## config.mk

```make
export PLATFORM = ihp-sg13g2
export DESIGN_NAME = line_burst_ctrl
export DESIGN_NICKNAME = d
export VERILOG_FILES = /design/src/rtl/line_burst_ctrl.sv
export SDC_FILE = /design/constraint.sdc
export NUM_CORES = 1
export LEC_CHECK = 0
export BUFFER_PORTS_ARGS = -buffer_cell sg13g2_buf_2
export CAP_MARGIN = 10
export CORE_MARGIN = 24
export CORE_UTILIZATION = 53
export DETAILED_ROUTE_END_ITERATION = 7
export GPL_ROUTABILITY_DRIVEN = 0
export PLACE_DENSITY = 0.83
export RECOVER_POWER = 50
export SETUP_SLACK_MARGIN = 0.2
export SYNTH_ARGS = -nofsm -noshare
export SYNTH_HDL_FRONTEND = slang
export SYNTH_SLANG_ARGS = --single-unit
```

## constraint.sdc

```tcl
create_clock -name clk -period 1.5 [get_ports clk]
set_clock_uncertainty 0.15 [all_clocks]
set_input_delay 0.075 -clock clk [delete_from_list [all_inputs] [get_ports clk]]
set_output_delay 0.075 -clock clk [all_outputs]
set_load 0.01 [all_outputs]
```

## src/rtl/line_burst_ctrl.sv

```systemverilog
// Cache-line burst controller: splits one line fill/writeback into 16-bit bus beats.
// Define LINE_BURST_CWF_EN to start read bursts at the requested word (critical word first).
module line_burst_ctrl #(
  parameter int data_words = 8,
  parameter int log_word   = 3,
  parameter int line_size  = 128
) (
  input  logic                 clk,
  input  logic                 reset_n,
  input  logic                 pmem_read,
  input  logic                 pmem_write,
  input  logic [15:0]          pmem_address,
  input  logic [line_size-1:0] pmem_wdata,
  output logic [line_size-1:0] pmem_rdata,
  output logic                 pmem_resp,
  output logic [15:0]          bus_addr,
  output logic                 bus_read,
  output logic                 bus_write,
  output logic [15:0]          bus_wdata,
  input  logic [15:0]          bus_rdata,
  input  logic                 bus_ready,
  output logic [1:0]           dbg_state
);

  // Handshake: a beat is transferred on a rising edge where (bus_read|bus_write) && bus_ready.
  typedef enum logic [1:0] {IDLE, RD_BEAT, WR_BEAT, RESP} state_t;

  localparam logic [log_word:0] last_cnt = (log_word + 1)'(data_words - 1);

  state_t                state_q, state_d;
  logic [log_word-1:0]   beat_q, beat_d;
  logic [log_word:0]     cnt_q, cnt_d;
  logic [11:0]           base_q, base_d;
  logic [line_size-1:0]  wline_q, wline_d;
  logic [line_size-1:0]  rline_q, rline_d;
  logic [log_word-1:0]   start_word;
  logic [15:0]           beat_off;
  logic                  unused_addr_bits;

  assign unused_addr_bits = ^pmem_address[3:0];

`ifdef LINE_BURST_CWF_EN
  assign start_word = pmem_address[log_word:1];
`else
  assign start_word = '0;
`endif

  always_comb begin
    beat_off = '0;
    beat_off[log_word:1] = beat_q;
  end

  always_comb begin
    state_d   = state_q;
    beat_d    = beat_q;
    cnt_d     = cnt_q;
    base_d    = base_q;
    wline_d   = wline_q;
    rline_d   = rline_q;
    bus_addr  = '0;
    bus_read  = 1'b0;
    bus_write = 1'b0;
    bus_wdata = '0;
    pmem_resp = 1'b0;
    case (state_q)
      IDLE: begin
        if (pmem_write) begin
          base_d  = pmem_address[15:4];
          wline_d = pmem_wdata;
          beat_d  = '0;
          cnt_d   = '0;
          state_d = WR_BEAT;
        end else if (pmem_read) begin
          base_d  = pmem_address[15:4];
          beat_d  = start_word;
          cnt_d   = '0;
          state_d = RD_BEAT;
        end
      end
      RD_BEAT: begin
        bus_read = 1'b1;
        bus_addr = {base_q, 4'h0} + beat_off;
        if (bus_ready) begin
          rline_d[int'(beat_q)*16 +: 16] = bus_rdata;
          beat_d = beat_q + 1'b1;
          cnt_d  = cnt_q + 1'b1;
          if (cnt_q == last_cnt) state_d = RESP;
        end
      end
      WR_BEAT: begin
        bus_write = 1'b1;
        bus_addr  = {base_q, 4'h0} + beat_off;
        bus_wdata = wline_q[int'(beat_q)*16 +: 16];
        if (bus_ready) begin
          beat_d = beat_q + 1'b1;
          cnt_d  = cnt_q + 1'b1;
          if (cnt_q == last_cnt) state_d = RESP;
        end
      end
      RESP: begin
        pmem_resp = 1'b1;
        state_d   = IDLE;
      end
      default: state_d = IDLE;
    endcase
  end

  always_ff @(posedge clk or negedge reset_n) begin
    if (!reset_n) begin
      state_q <= IDLE;
      beat_q  <= '0;
      cnt_q   <= '0;
      base_q  <= '0;
      wline_q <= '0;
      rline_q <= '0;
    end else begin
      state_q <= state_d;
      beat_q  <= beat_d;
      cnt_q   <= cnt_d;
      base_q  <= base_d;
      wline_q <= wline_d;
      rline_q <= rline_d;
    end
  end

  assign pmem_rdata = rline_q;
  assign dbg_state  = state_q;

endmodule

```

==> results by group, run 1 <==
Routing
  • Drt initial violations: roughly 930
  • Via density: 6.90
  • Router iterations before antenna repair: 4
  • Total DRC errors in the routed layout: 0
  • Total wire length: 67.8 mm
  • Wire per inst: approximately 48 um
  • Overall via count from detail_route: 9754
  • Antenna Violating Nets Remaining: 0

Critical path
  • Critical path capture point: bus_wdata[4]
  • Crit. path cell count: 7
  • Critical path startpoint category: flop
  • Delay of the slowest cell on the worst path: approximately 240 ps
  • Setup slack, reg-to-reg: 30 ps
  • Endpoint class of the critical path: primary output
  • Required time of the worst setup path: 1270 ps
  • Worst path slowest cell: dfrbpq_2
  • R2R depth: 9
  • Timing startpoint of the critical path: beat_q[2]
  • Cell-by-cell trace of the critical path: buf_2 > and2_2 > buf_8 > buf_8 > a22oi_1 > inv_1 > buf_2
  • Arrival @ worst endpoint: 1260 ps
  • Path type of the worst setup path: reg -> out
  • CP delay by family, top: buffers and inverters
  • Maximum fanout along the worst path: 6
  • FF-to-FF End: pmem_rdata[55]
  • Combined buffer and inverter count along the critical path: 5
  • Critical register-to-register path startpoint: dbg_state[1]

Global routing
  • Pin count of the biggest net entering global routing: 9
  • Number of antenna violations at the first check in global routing: 0
  • Wire length of the first global-routing pass: between 80 and 90 mm
  • Global-route usage over all layers: 0.129
  • GRT Residual Overflow: 0
  • Number of global-route vias before repair: 9574

Die
  • Overall die area: 62600 um^2
  • Tapcell count: 0
  • Chip width: 250 um
  • Vertical die dimension: 250 um
  • Rows: 52
  • Top Ports: 330
  • Initial core utilization: 0.545
  • Core ar.: 39700 um^2

Power and ir drop
  • Final Total Pwr: 0.0341 W
  • Part of the power in combinational logic: 0.313
  • Maximum VDD drop: ~0.021 V
  • Total leakage power: slightly above 900 nW
  • Switching power as a share of total power: 0.250
  • Part of the power in registers: 0.490
  • P per Cell Area: 1090 nW/um^2
  • Clock share of power: 0.197
  • Internal power component: 0.0256 W
  • Net Switching: 0.00851 W

Synthesis
  • Number of nets produced by synthesis: 924
  • Count leader, synth: dfrbpq_1
  • Largest area contributor in the netlist: dfrbpq_1
  • Number of distinct library cells after synthesis: 30
  • Combinational family with the most area after synthesis: multiplexers
  • Top area cells in the synthesized netlist: dfrbpq_1, mux2_1, mux4_1
  • Post-synthesis compound-gate area fraction: 0.0159
  • Top cells by count, synth: dfrbpq_1, mux2_1, mux2_2, mux4_1, buf_1
  • Share of the synthesized netlist area taken by xor and xnor gates: 0.00134
  • Most instantiated flip-flop cell in the synthesis netlist: dfrbpq_1
  • Synthesized instance count: 759
  • Proportion of netlist area held by the largest area contributor: 0.627
  • Mean cell area of the mapped netlist: 28.5 um^2
  • Sequential area share after synthesis: 0.627
  • Netlist area before placement: between 20000 and 25000 um^2
  • Multiplexer area fraction after synthesis: 0.285
  • Yosys reg bits: roughly 280
  • Simple-gate share of the synthesized area: 0.0241
  • Yosys warning count: 1

STA
  • Final number of hold-violating endpoints: 0
  • Clock period minus final worst setup slack: about 1500 ps
  • Number of max-fanout violations in the final report: 0
  • Fin crit share: 0.989
  • Worst-case headroom to the max-slew limit: 0.888
  • Summed negative setup slack over all endpoints: 0 ps
  • Setup-violating endpoint count in the final report: 0
  • Number of pins exceeding their max-slew limit in the final report: 0
  • Unrepaired setup endpoints after global routing: yes
  • Slew of the pin with the lowest slew margin: 281 ps
  • FMAX: 674 MHz

Placed design
  • Standard cell area after detailed placement: 25100 um^2
  • Number of cells after detailed placement: 1152
  • Total half-perimeter wirelength after legalization and detailed placement: 38.5 mm
  • Total of buffers placed on input and output ports: 324

Layout
  • Fraction of layout cells with a size suffix above 1: 0.289
  • Final design instance area without fill: 31300 um^2
  • Layout Cells excl Fill: 1413
  • N_diodes: 0
  • Storage element area: 13600 um^2
  • Combined area of the multi-input logic cells: between 7000 and 8000 um^2
  • Post-route core utilization: 0.789
  • Net count of the finished layout: 1574
  • Fill count: 1236
  • Area growth, synth to finish: 44.7%

Clock network
  • CTS Root Buffer Type: buf_8
  • CTS Sinks: 277
  • Clock Latency Late Sink: approximately 300 ps
  • Clock tree from TritonCTS: built
  • Number of H-tree levels: 3
  • Number of buffers added by the clock tree synthesis step: 44
  • Clk pin slew, worst setup/hold paths: 30 ps
  • Buffers from clock root to sink, at most: 3

Flow run
  • Max Cap Violations: 0

Hold path
  • Worst hold path type: reg -> reg

Run status
  • Outcome: completed
## cells by family after synthesis
logic type / after synthesis
mux: 302
flops: 277
buf+inv: 88
simple gates: 57
compound gates: 32
xor+xnor: 2
other cells: 1
## power groups by stage
stage          Combinational [W]  Clock [W]  Sequential, W
3_5_place_dp             0.00852          0         0.0164
2_1_floorplan            0.00515          0         0.0162
5_1_grt                   0.0112    0.00694         0.0169
6_report                  0.0107    0.00672         0.0167
4_1_cts                  0.00967    0.00654         0.0164
3_3_place_gp             0.00837          0         0.0163
## area by class of cell
class / count / share of cell area
sequential: 277 / 0.433
tie: 1 / 0.000232
timing repair buffer: 673 / 0.269
inverter: 19 / 0.00342
multi-input combinational: 393 / 0.228
clock buffer: 50 / 0.0654
## flip-flops by register name, indices dropped and copies added, names as in the netlist
name	cells
cnt_q	4
base_q	12
wline_q	128
dbg_state	2
pmem_rdata	128
beat_q	3
## stage by stage
stage	hold slack (ps)	worst slack, ps
finish	164	16.2
detailed placement	115	55.0
global route	155	-64.1
floorplan	22.0	86.8
global placement	114	85.5
CTS	153	4.03
## placed cells by master (no fill, tap or decap), drive strengths merged
master       netlist  layout
a21o               6       6
or2                1       1
buf               69     562
nand2b             2       2
dlygate4sd3        0     161
nor4               3       3
dfrbpq           277     277
nand3b             1       1
mux2             270     270
inv               19      19
and2              17      17
xor2               2       2
mux4              32      32
a21oi              3       3
tielo              1       1
a22oi             18      18
nor2b              8       8
o21ai              5       5
nand3              3       3
nor3               6       6
nor2               6       6
nand2             10      10
## layer usage
layer,up-vias,global-route usage,wire length (um),share of wire
Metal5,-,0,24,0.00035
Metal4,4,0.00715,4490,0.066
Metal3,507,0.180,26100,0.39
Metal2,4963,0.350,37100,0.55
Metal1,4280,-,-,-
## worst reg2reg max path, stage delays in order, from the launching register on
cell,delay [ps]
dfrbpq_2,200
buf_2,90
nor2b_2,90
buf_1,110
nand2_2,70
buf_2,90
nor3_2,160
buf_8,150
buf_16,90
mux2_1,160
## worst min-delay path by stage
stage                     start      endpoint  slack (ps)  cells after the start
2_1_floorplan           reset_n     base_q[0]          20                      0
3_3_place_gp   pmem_address[12]     base_q[8]         110                      2
3_5_place_dp    pmem_address[5]     base_q[1]         110                      2
4_1_cts         pmem_address[5]     base_q[1]         150                      3
5_1_grt         pmem_wdata[108]  wline_q[108]         150                      3
6_report           wline_q[116]  wline_q[116]         160                      1
## timing repair
action	in CTS	in global routing
setup endpoints to repair	241	241
setup buffers	36	14
pin swaps	19	13
endpoints found under the hold margin	276	0
resized for setup	90	80
hold buffers	161	0
Power figures use the tool's default switching activity.
==> inputs of run 2 (changes only) <==
- ABC_AREA: not set -> 1
- CORE_MARGIN: 24 -> not set
- CORE_UTILIZATION: 53 -> 54
- PLACE_DENSITY: 0.83 -> 0.84
- REMOVE_ABC_BUFFERS: not set -> 1
==> run 2 against run 1 <==
- the run now ends with negative setup slack unresolved
- area after synthesis rose by 2.2%
- sequential share of layout area decreased by 1.7 points
- fmax is 9.6% lower
- design area up 4.0%
- sequential power shrank 4%
- highest routed layer unchanged
==> results by group, run 2 <==
Clock network
  • Clock Latency Late Sink: 310 ps (was 300 ps)
  • Number of buffers added by the clock tree synthesis step: 44 (unchanged)
  • Number of H-tree levels: 3 (unchanged)
  • CTS Root Buffer Type: buf_8 (unchanged)
  • Clock tree from TritonCTS: built (unchanged)
  • Buffers from clock root to sink, at most: 3 (unchanged)
  • CTS Sinks: 277 (unchanged)
  • Clk pin slew, worst setup/hold paths: 30 ps (about the same)

Routing
  • Router iterations before antenna repair: 5 (was 4)
  • Wire per inst: 38.9 um (was 48.0 um)
  • Drt initial violations: 1254 (was 933)
  • Via density: 6.67 (was 6.90)
  • Antenna Violating Nets Remaining: 0 (unchanged)
  • Total DRC errors in the routed layout: 0 (unchanged)
  • Overall via count from detail_route: 12200 (was 9754)
  • Total wire length: 71.1 mm (was 67.8 mm)

Critical path
  • Critical register-to-register path startpoint: dbg_state[0] (was dbg_state[1])
  • Maximum fanout along the worst path: 5 (was 6)
  • Path type of the worst setup path: reg -> out (unchanged)
  • Required time of the worst setup path: 1270 ps (about the same)
  • Arrival @ worst endpoint: 1420 ps (was 1260 ps)
  • Critical path startpoint category: flop (unchanged)
  • Endpoint class of the critical path: primary output (unchanged)
  • Critical path capture point: bus_wdata[8] (was bus_wdata[4])
  • Setup slack, reg-to-reg: -40 ps (was 30 ps)
  • R2R depth: 7 (was 9)
  • Timing startpoint of the critical path: beat_q[0] (was beat_q[2])
  • FF-to-FF End: wline_q[6] (was pmem_rdata[55])

STA
  • Worst-case headroom to the max-slew limit: 0.895 (was 0.888)
  • Unrepaired setup endpoints after global routing: yes (unchanged)
  • Slew of the pin with the lowest slew margin: 263 ps (was 281 ps)
  • Number of pins exceeding their max-slew limit in the final report: 0 (unchanged)
  • Fin crit share: 1.09 (was 0.989)
  • Clock period minus final worst setup slack: 1640 ps (was 1480 ps)
  • Setup-violating endpoint count in the final report: 23 (was 0)
  • Setup WS post-layout: -142 ps (was 16.2 ps)
  • FMAX: 609 MHz (was 674 MHz)
  • Final hold slack: 136 ps (was 164 ps)
  • Number of max-fanout violations in the final report: 0 (unchanged)
  • Final number of hold-violating endpoints: 0 (unchanged)

Hold path
  • Origin of the worst min-delay path: pmem_rdata[1] (was wline_q[116])
  • Worst hold path type: reg -> reg (unchanged)

Global routing
  • Global-route usage over all layers: 0.148 (was 0.129)
  • GRT Residual Overflow: 0 (unchanged)
  • Wire length of the first global-routing pass: 93.9 mm (was 88.9 mm)
  • Number of antenna violations at the first check in global routing: 0 (unchanged)
  • Number of global-route vias before repair: 11400 (was 9574)
  • Pin count of the biggest net entering global routing: 9 (unchanged)

Placed design
  • Total of buffers placed on input and output ports: 324 (unchanged)
  • Total half-perimeter wirelength after legalization and detailed placement: 39.3 mm (was 38.5 mm)
  • Number of cells after detailed placement: 1543 (was 1152)
  • Setup Slack @ Placement: 58.2 ps (was 55.0 ps)

Die
  • Vertical die dimension: 237 um (was 250 um)
  • Tapcell count: 0 (unchanged)
  • Rows: 53 (was 52)
  • Top Ports: 330 (unchanged)
  • Initial core utilization: 0.547 (was 0.545)
  • Chip width: 237 um (was 250 um)
  • Core ar.: 40500 um^2 (was 39700 um^2)
  • Overall die area: 56400 um^2 (was 62600 um^2)

Flow run
  • Max Cap Violations: 0 (unchanged)

Layout
  • Layout Cells excl Fill: 1827 (was 1413)
  • Commonest cells after routing, fill and taps aside: dfrbpq_1, buf_1, buf_2, nand2_1, dlygate4sd3_1 (was dfrbpq_1, mux2_1, buf_2, buf_1, dlygate4sd3_1)
  • Area growth, synth to finish: 47.3% (was 44.7%)
  • Net count of the finished layout: 1988 (was 1574)
  • Fraction of layout cells with a size suffix above 1: 0.286 (was 0.289)
  • Commonest non-fill, non-tap cell in the layout: dfrbpq_1 (unchanged)
  • N_diodes: 0 (unchanged)
  • Fill count: 1264 (was 1236)

Synthesis
  • Top area cells in the synthesized netlist: dfrbpq_1, mux2_1, nand2_1 (was dfrbpq_1, mux2_1, mux4_1)
  • Synthesized instance count: 1121 (was 759)
  • Most instantiated flip-flop cell in the synthesis netlist: dfrbpq_1 (unchanged)
  • Number of distinct library cells after synthesis: 23 (was 30)
  • Yosys reg bits: 277 (unchanged)
  • Sequential area share after synthesis: 0.613 (was 0.627)
  • Netlist area before placement: 22100 um^2 (was 21600 um^2)
  • Top cells by count, synth: dfrbpq_1, nand2_1, mux2_1, o21ai_1, nor2b_1 (was dfrbpq_1, mux2_1, mux2_2, mux4_1, buf_1)
  • Count leader, synth: dfrbpq_1 (unchanged)
  • Proportion of netlist area held by the largest area contributor: 0.613 (was 0.627)
  • Yosys warning count: 1 (unchanged)
  • Mean cell area of the mapped netlist: 19.7 um^2 (was 28.5 um^2)
  • Largest area contributor in the netlist: dfrbpq_1 (unchanged)

Power and ir drop
  • Total leakage power: 875 nW (was 910 nW)
  • P per Cell Area: 1020 nW/um^2 (was 1090 nW/um^2)
  • Maximum VDD drop: 0.0449 V (was 0.0207 V)

Run status
  • Outcome: finished, violations left (was completed)
  • Failing checks: negative setup slack
## run 2: changes by cell type after synthesis, moves of 34 or more
cell,change
o21ai_1,+104
buf_4,+34
nand3_1,+36
nor2_1,+40
nor2b_1,+87
mux2_1,-98
nand2_1,+237
## run 2: power by group
group / internal, W / switching [W] / total, W
clock: 0.00435 / 0.00233 / 0.00668
combinational: 0.00537 / 0.00498 / 0.0103
sequential: 0.0145 / 0.00158 / 0.0161
total: 0.0242 / 0.00889 / 0.0331
## run 2: worst min-delay path by stage
| stage | endpoint | slack [ps] | cells after the start |
|---|---|---|---|
| 2_1_floorplan | base_q[0] | 20 | 0 |
| 3_3_place_gp | wline_q[9] | 120 | 2 |
| 3_5_place_dp | base_q[5] | 120 | 2 |
| 4_1_cts | pmem_rdata[104] | 140 | 2 |
| 5_1_grt | base_q[10] | 130 | 5 |
| 6_report | pmem_rdata[1] | 140 | 2 |
## run 2: per-stage QoR
stage	utilization	power, W	TNS, ps	cell area [um^2]
2_1_floorplan	-	0.0202	-196530	21300
3_3_place_gp	0.635	0.0231	0	25700
3_5_place_dp	0.635	0.0234	0	25700
4_1_cts	0.771	0.0309	0	31200
5_1_grt	0.805	0.0341	-4470	32600
6_report	0.805	0.0331	-1300	32600
## run 2: timing repair
item / in CTS / in global routing
setup buffers: 43 / 32
hold buffers: 159 / 0
pin swaps: 14 / 24
hold endpoints to repair: 271 / 0
resized for setup: 118 / 225
endpoints found under the setup margin: 168 / 219
## run 2: area by class of cell
cell class                 count  area, um^2  area share
inverter                      30         194     0.00596
clock buffer                  50        2050      0.0629
timing repair buffer         727        8750       0.269
tie                            1        7.26    0.000223
multi-input combinational    742        8010       0.246
sequential                   277       13600       0.417
## run 2: worst max-delay path, stage by stage, from the launching register on
cell      delay [ps]
dfrbpq_2         220
buf_2            110
inv_4             40
buf_2            100
nand3_1           50
nand2_1          110
nor2b_1          170
nand2_1          110
nand2_2           70
nor2b_2           40
buf_2             90
## run 2: per-layer routing
layer	track usage	wire (um)	vias to the layer above
Metal1	-	-	5369
Metal4	0.0181	7240	25
Metal3	0.216	28700	866
Metal2	0.375	35100	5930
Metal5	0	95	-
## run 2: cell families (layout without fill, tap and decap cells)
logic type	after synthesis	count (layout)	share of synthesized area
AO/OA/AOI/OAI	153	153	0.0636
buffers and inverters	101	807	0.0463
flip-flops	277	277	0.613
multiplexers	140	140	0.115
other	1	1	0.000328
AND/OR/NAND/NOR	449	449	0.162
==> inputs of run 3 (changes only) <==
- ABC_AREA: 1 -> 0
- CORE_UTILIZATION: 54 -> 53
- PLACE_DENSITY: 0.84 -> 0.83
==> run 3 against run 2 <==
- the flow now finishes without violations
- utilization down 2.3 points
- sequential share of layout area rose by 1.3 points
- non-clock buffer count is 30 lower
- design area fell by 3.1%
- fmax increased by 11%
- total power rose by 2.1%
- wire length is 15% lower
- via count shrank 22%
- worst setup slack gained 160 ps
- clock-buffer cell count is the same
- largest cell class unchanged
- highest routed layer unchanged
==> results by group, run 3 (same netlist as run 1, synthesis figures left out) <==
Clock network
  • Number of buffers added by the clock tree synthesis step: 44 (unchanged)
  • Clk pin slew, worst setup/hold paths: 30 ps (about the same)
  • Clock Latency Late Sink: 300 ps (was 310 ps)
  • Number of H-tree levels: 3 (unchanged)
  • CTS Sinks: 277 (unchanged)
  • CTS Root Buffer Type: buf_8 (unchanged)
  • Buffers from clock root to sink, at most: 3 (unchanged)
  • Clock tree from TritonCTS: built (unchanged)

Critical path
  • Arrival @ worst endpoint: 1250 ps (was 1420 ps)
  • R2R depth: 11 (was 7)
  • Endpoint class of the critical path: primary output (unchanged)
  • Critical path startpoint category: flop (unchanged)
  • Required time of the worst setup path: 1270 ps (about the same)
  • Maximum fanout along the worst path: 8 (was 5)
  • Path type of the worst setup path: reg -> out (unchanged)

Layout
  • Commonest cells after routing, fill and taps aside: dfrbpq_1, buf_2, mux2_1, buf_1, dlygate4sd3_1 (was dfrbpq_1, buf_1, buf_2, nand2_1, dlygate4sd3_1)
  • Commonest non-fill, non-tap cell in the layout: dfrbpq_1 (unchanged)
  • Area growth, synth to finish: 45.9% (was 47.3%)
  • N_diodes: 0 (unchanged)
  • Fraction of layout cells with a size suffix above 1: 0.316 (was 0.286)
  • Net count of the finished layout: 1598 (was 1988)
  • Layout Cells excl Fill: 1437 (was 1827)

STA
  • Number of pins exceeding their max-slew limit in the final report: 0 (unchanged)
  • Number of max-fanout violations in the final report: 0 (unchanged)
  • Final number of hold-violating endpoints: 0 (unchanged)
  • Worst-case headroom to the max-slew limit: 0.859 (was 0.895)
  • Clock period minus final worst setup slack: 1480 ps (was 1640 ps)
  • Unrepaired setup endpoints after global routing: yes (unchanged)
  • FMAX: 676 MHz (was 609 MHz)
  • Final hold slack: 99.5 ps (was 136 ps)
  • Setup-violating endpoint count in the final report: 0 (was 23)
  • Fin crit share: 0.987 (was 1.09)
  • Summed negative setup slack over all endpoints: 0 ps (was -1300 ps)
  • Slew of the pin with the lowest slew margin: 353 ps (was 263 ps)

Die
  • Core ar.: 40400 um^2 (was 40500 um^2)
  • Top Ports: 330 (unchanged)
  • Initial core utilization: 0.536 (was 0.547)
  • Overall die area: 56200 um^2 (was 56400 um^2)
  • Rows: 53 (unchanged)
  • Tapcell count: 0 (unchanged)
  • Chip width: 237 um (about the same)
  • Vertical die dimension: 237 um (about the same)

Routing
  • Via density: 6.61 (was 6.67)
  • Detailed-routing wirelength on Metal2: 31.2 mm (was 35.1 mm)
  • Total DRC errors in the routed layout: 0 (unchanged)
  • Total wire length: 60.8 mm (was 71.1 mm)
  • Overall via count from detail_route: 9505 (was 12200)
  • Wire length on Metal3: 25.5 mm (was 28.7 mm)
  • Wire per inst: 42.3 um (was 38.9 um)
  • Routed wire length on Metal4: 4.02 mm (was 7.24 mm)
  • Drt initial violations: 830 (was 1254)
  • Router iterations before antenna repair: 5 (unchanged)
  • Antenna Violating Nets Remaining: 0 (unchanged)

Hold path
  • Worst hold path type: in -> reg (was reg -> reg)
  • Hold Path Depth: 5 (was 2)

Global routing
  • Pin count of the biggest net entering global routing: 9 (unchanged)
  • GRT Residual Overflow: 0 (unchanged)
  • Global-route usage over all layers: 0.131 (was 0.148)
  • Number of antenna violations at the first check in global routing: 0 (unchanged)
  • Number of global-route vias before repair: 9516 (was 11400)
  • Wire length of the first global-routing pass: 82.0 mm (was 93.9 mm)

Power and ir drop
  • Total leakage power: 944 nW (was 875 nW)
  • Final Total Pwr: 0.0338 W (was 0.0331 W)
  • P per Cell Area: 1070 nW/um^2 (was 1020 nW/um^2)
  • Maximum VDD drop: 0.0402 V (was 0.0449 V)

Run status
  • Outcome: completed (was finished, violations left)

Placed design
  • Total of buffers placed on input and output ports: 324 (unchanged)
  • Number of cells after detailed placement: 1155 (was 1543)
  • Total half-perimeter wirelength after legalization and detailed placement: 35.4 mm (was 39.3 mm)

Flow run
  • Max Cap Violations: 0 (unchanged)
run 3: cell types whose count changed in the layout (fill, tap and decap cells not counted), sizes merged, moves of 8 or more:
cell   change
a21oi     -33
a22oi     +10
and2      +17
buf       -30
inv       -11
mux2     +130
mux4      +32
nand2    -243
nand3     -36
nor2      -42
nor2b     -86
nor3       -8
o21ai    -104
run 3: metrics by stage:
step / cell area [um^2] / util / setup WS, ps
after floorplan: 20800 / - / -2330
after global placement: 25000 / 0.620 / -21.1
after detailed placement: 25000 / 0.620 / -96.5
after CTS: 30500 / 0.754 / 69.1
after global routing: 31600 / 0.782 / -75.7
final: 31600 / 0.782 / 20.1
run 3: layer usage:
layer   up-vias  share of wire  track usage
Metal2     4690           0.51        0.334
Metal1     4344              -            -
Metal5        -        0.00053            0
Metal4        2          0.066      0.00806
Metal3      469           0.42        0.196
run 3: area by class of cell:
class,instances,area [um^2]
tie,1,7.26
clock buffer,50,2050
multi-input combinational,393,7120
inverter,19,103
sequential,277,13600
timing repair buffer,697,8740
fill,1243,8790
run 3: worst paths after layout:
kind / start / endpoint / slack (ps)
setup / recovery: dbg_state[1] / bus_addr[1] / 20
hold / removal: bus_ready / beat_q[2] / 100
setup reg to reg: dbg_state[1] / beat_q[1] / 20
hold reg to reg: pmem_rdata[28] / pmem_rdata[28] / 160
max in group asynchronous: reset_n / pmem_rdata[9] / 390
min in group asynchronous: reset_n / wline_q[73] / 260
run 3: worst max-delay path, cell delays in order, from the launching register on:
cell and delay, ps:
dfrbpq_2 210, buf_4 130, xor2_1 170, buf_4 160
buf_1 100, and2_1 100, buf_2 90
run 3: repair_timing:
item	in CTS	in global routing
pin swaps	17	17
hold endpoints to repair	270	0
endpoints found under the setup margin	231	258
resized for setup	87	96
hold buffers	159	0
setup buffers	28	45
run 3: power breakdown:
group	internal (W)	switching, W
Clock	0.00435	0.00226
Sequential	0.0150	0.00163
Combinational	0.00645	0.00413
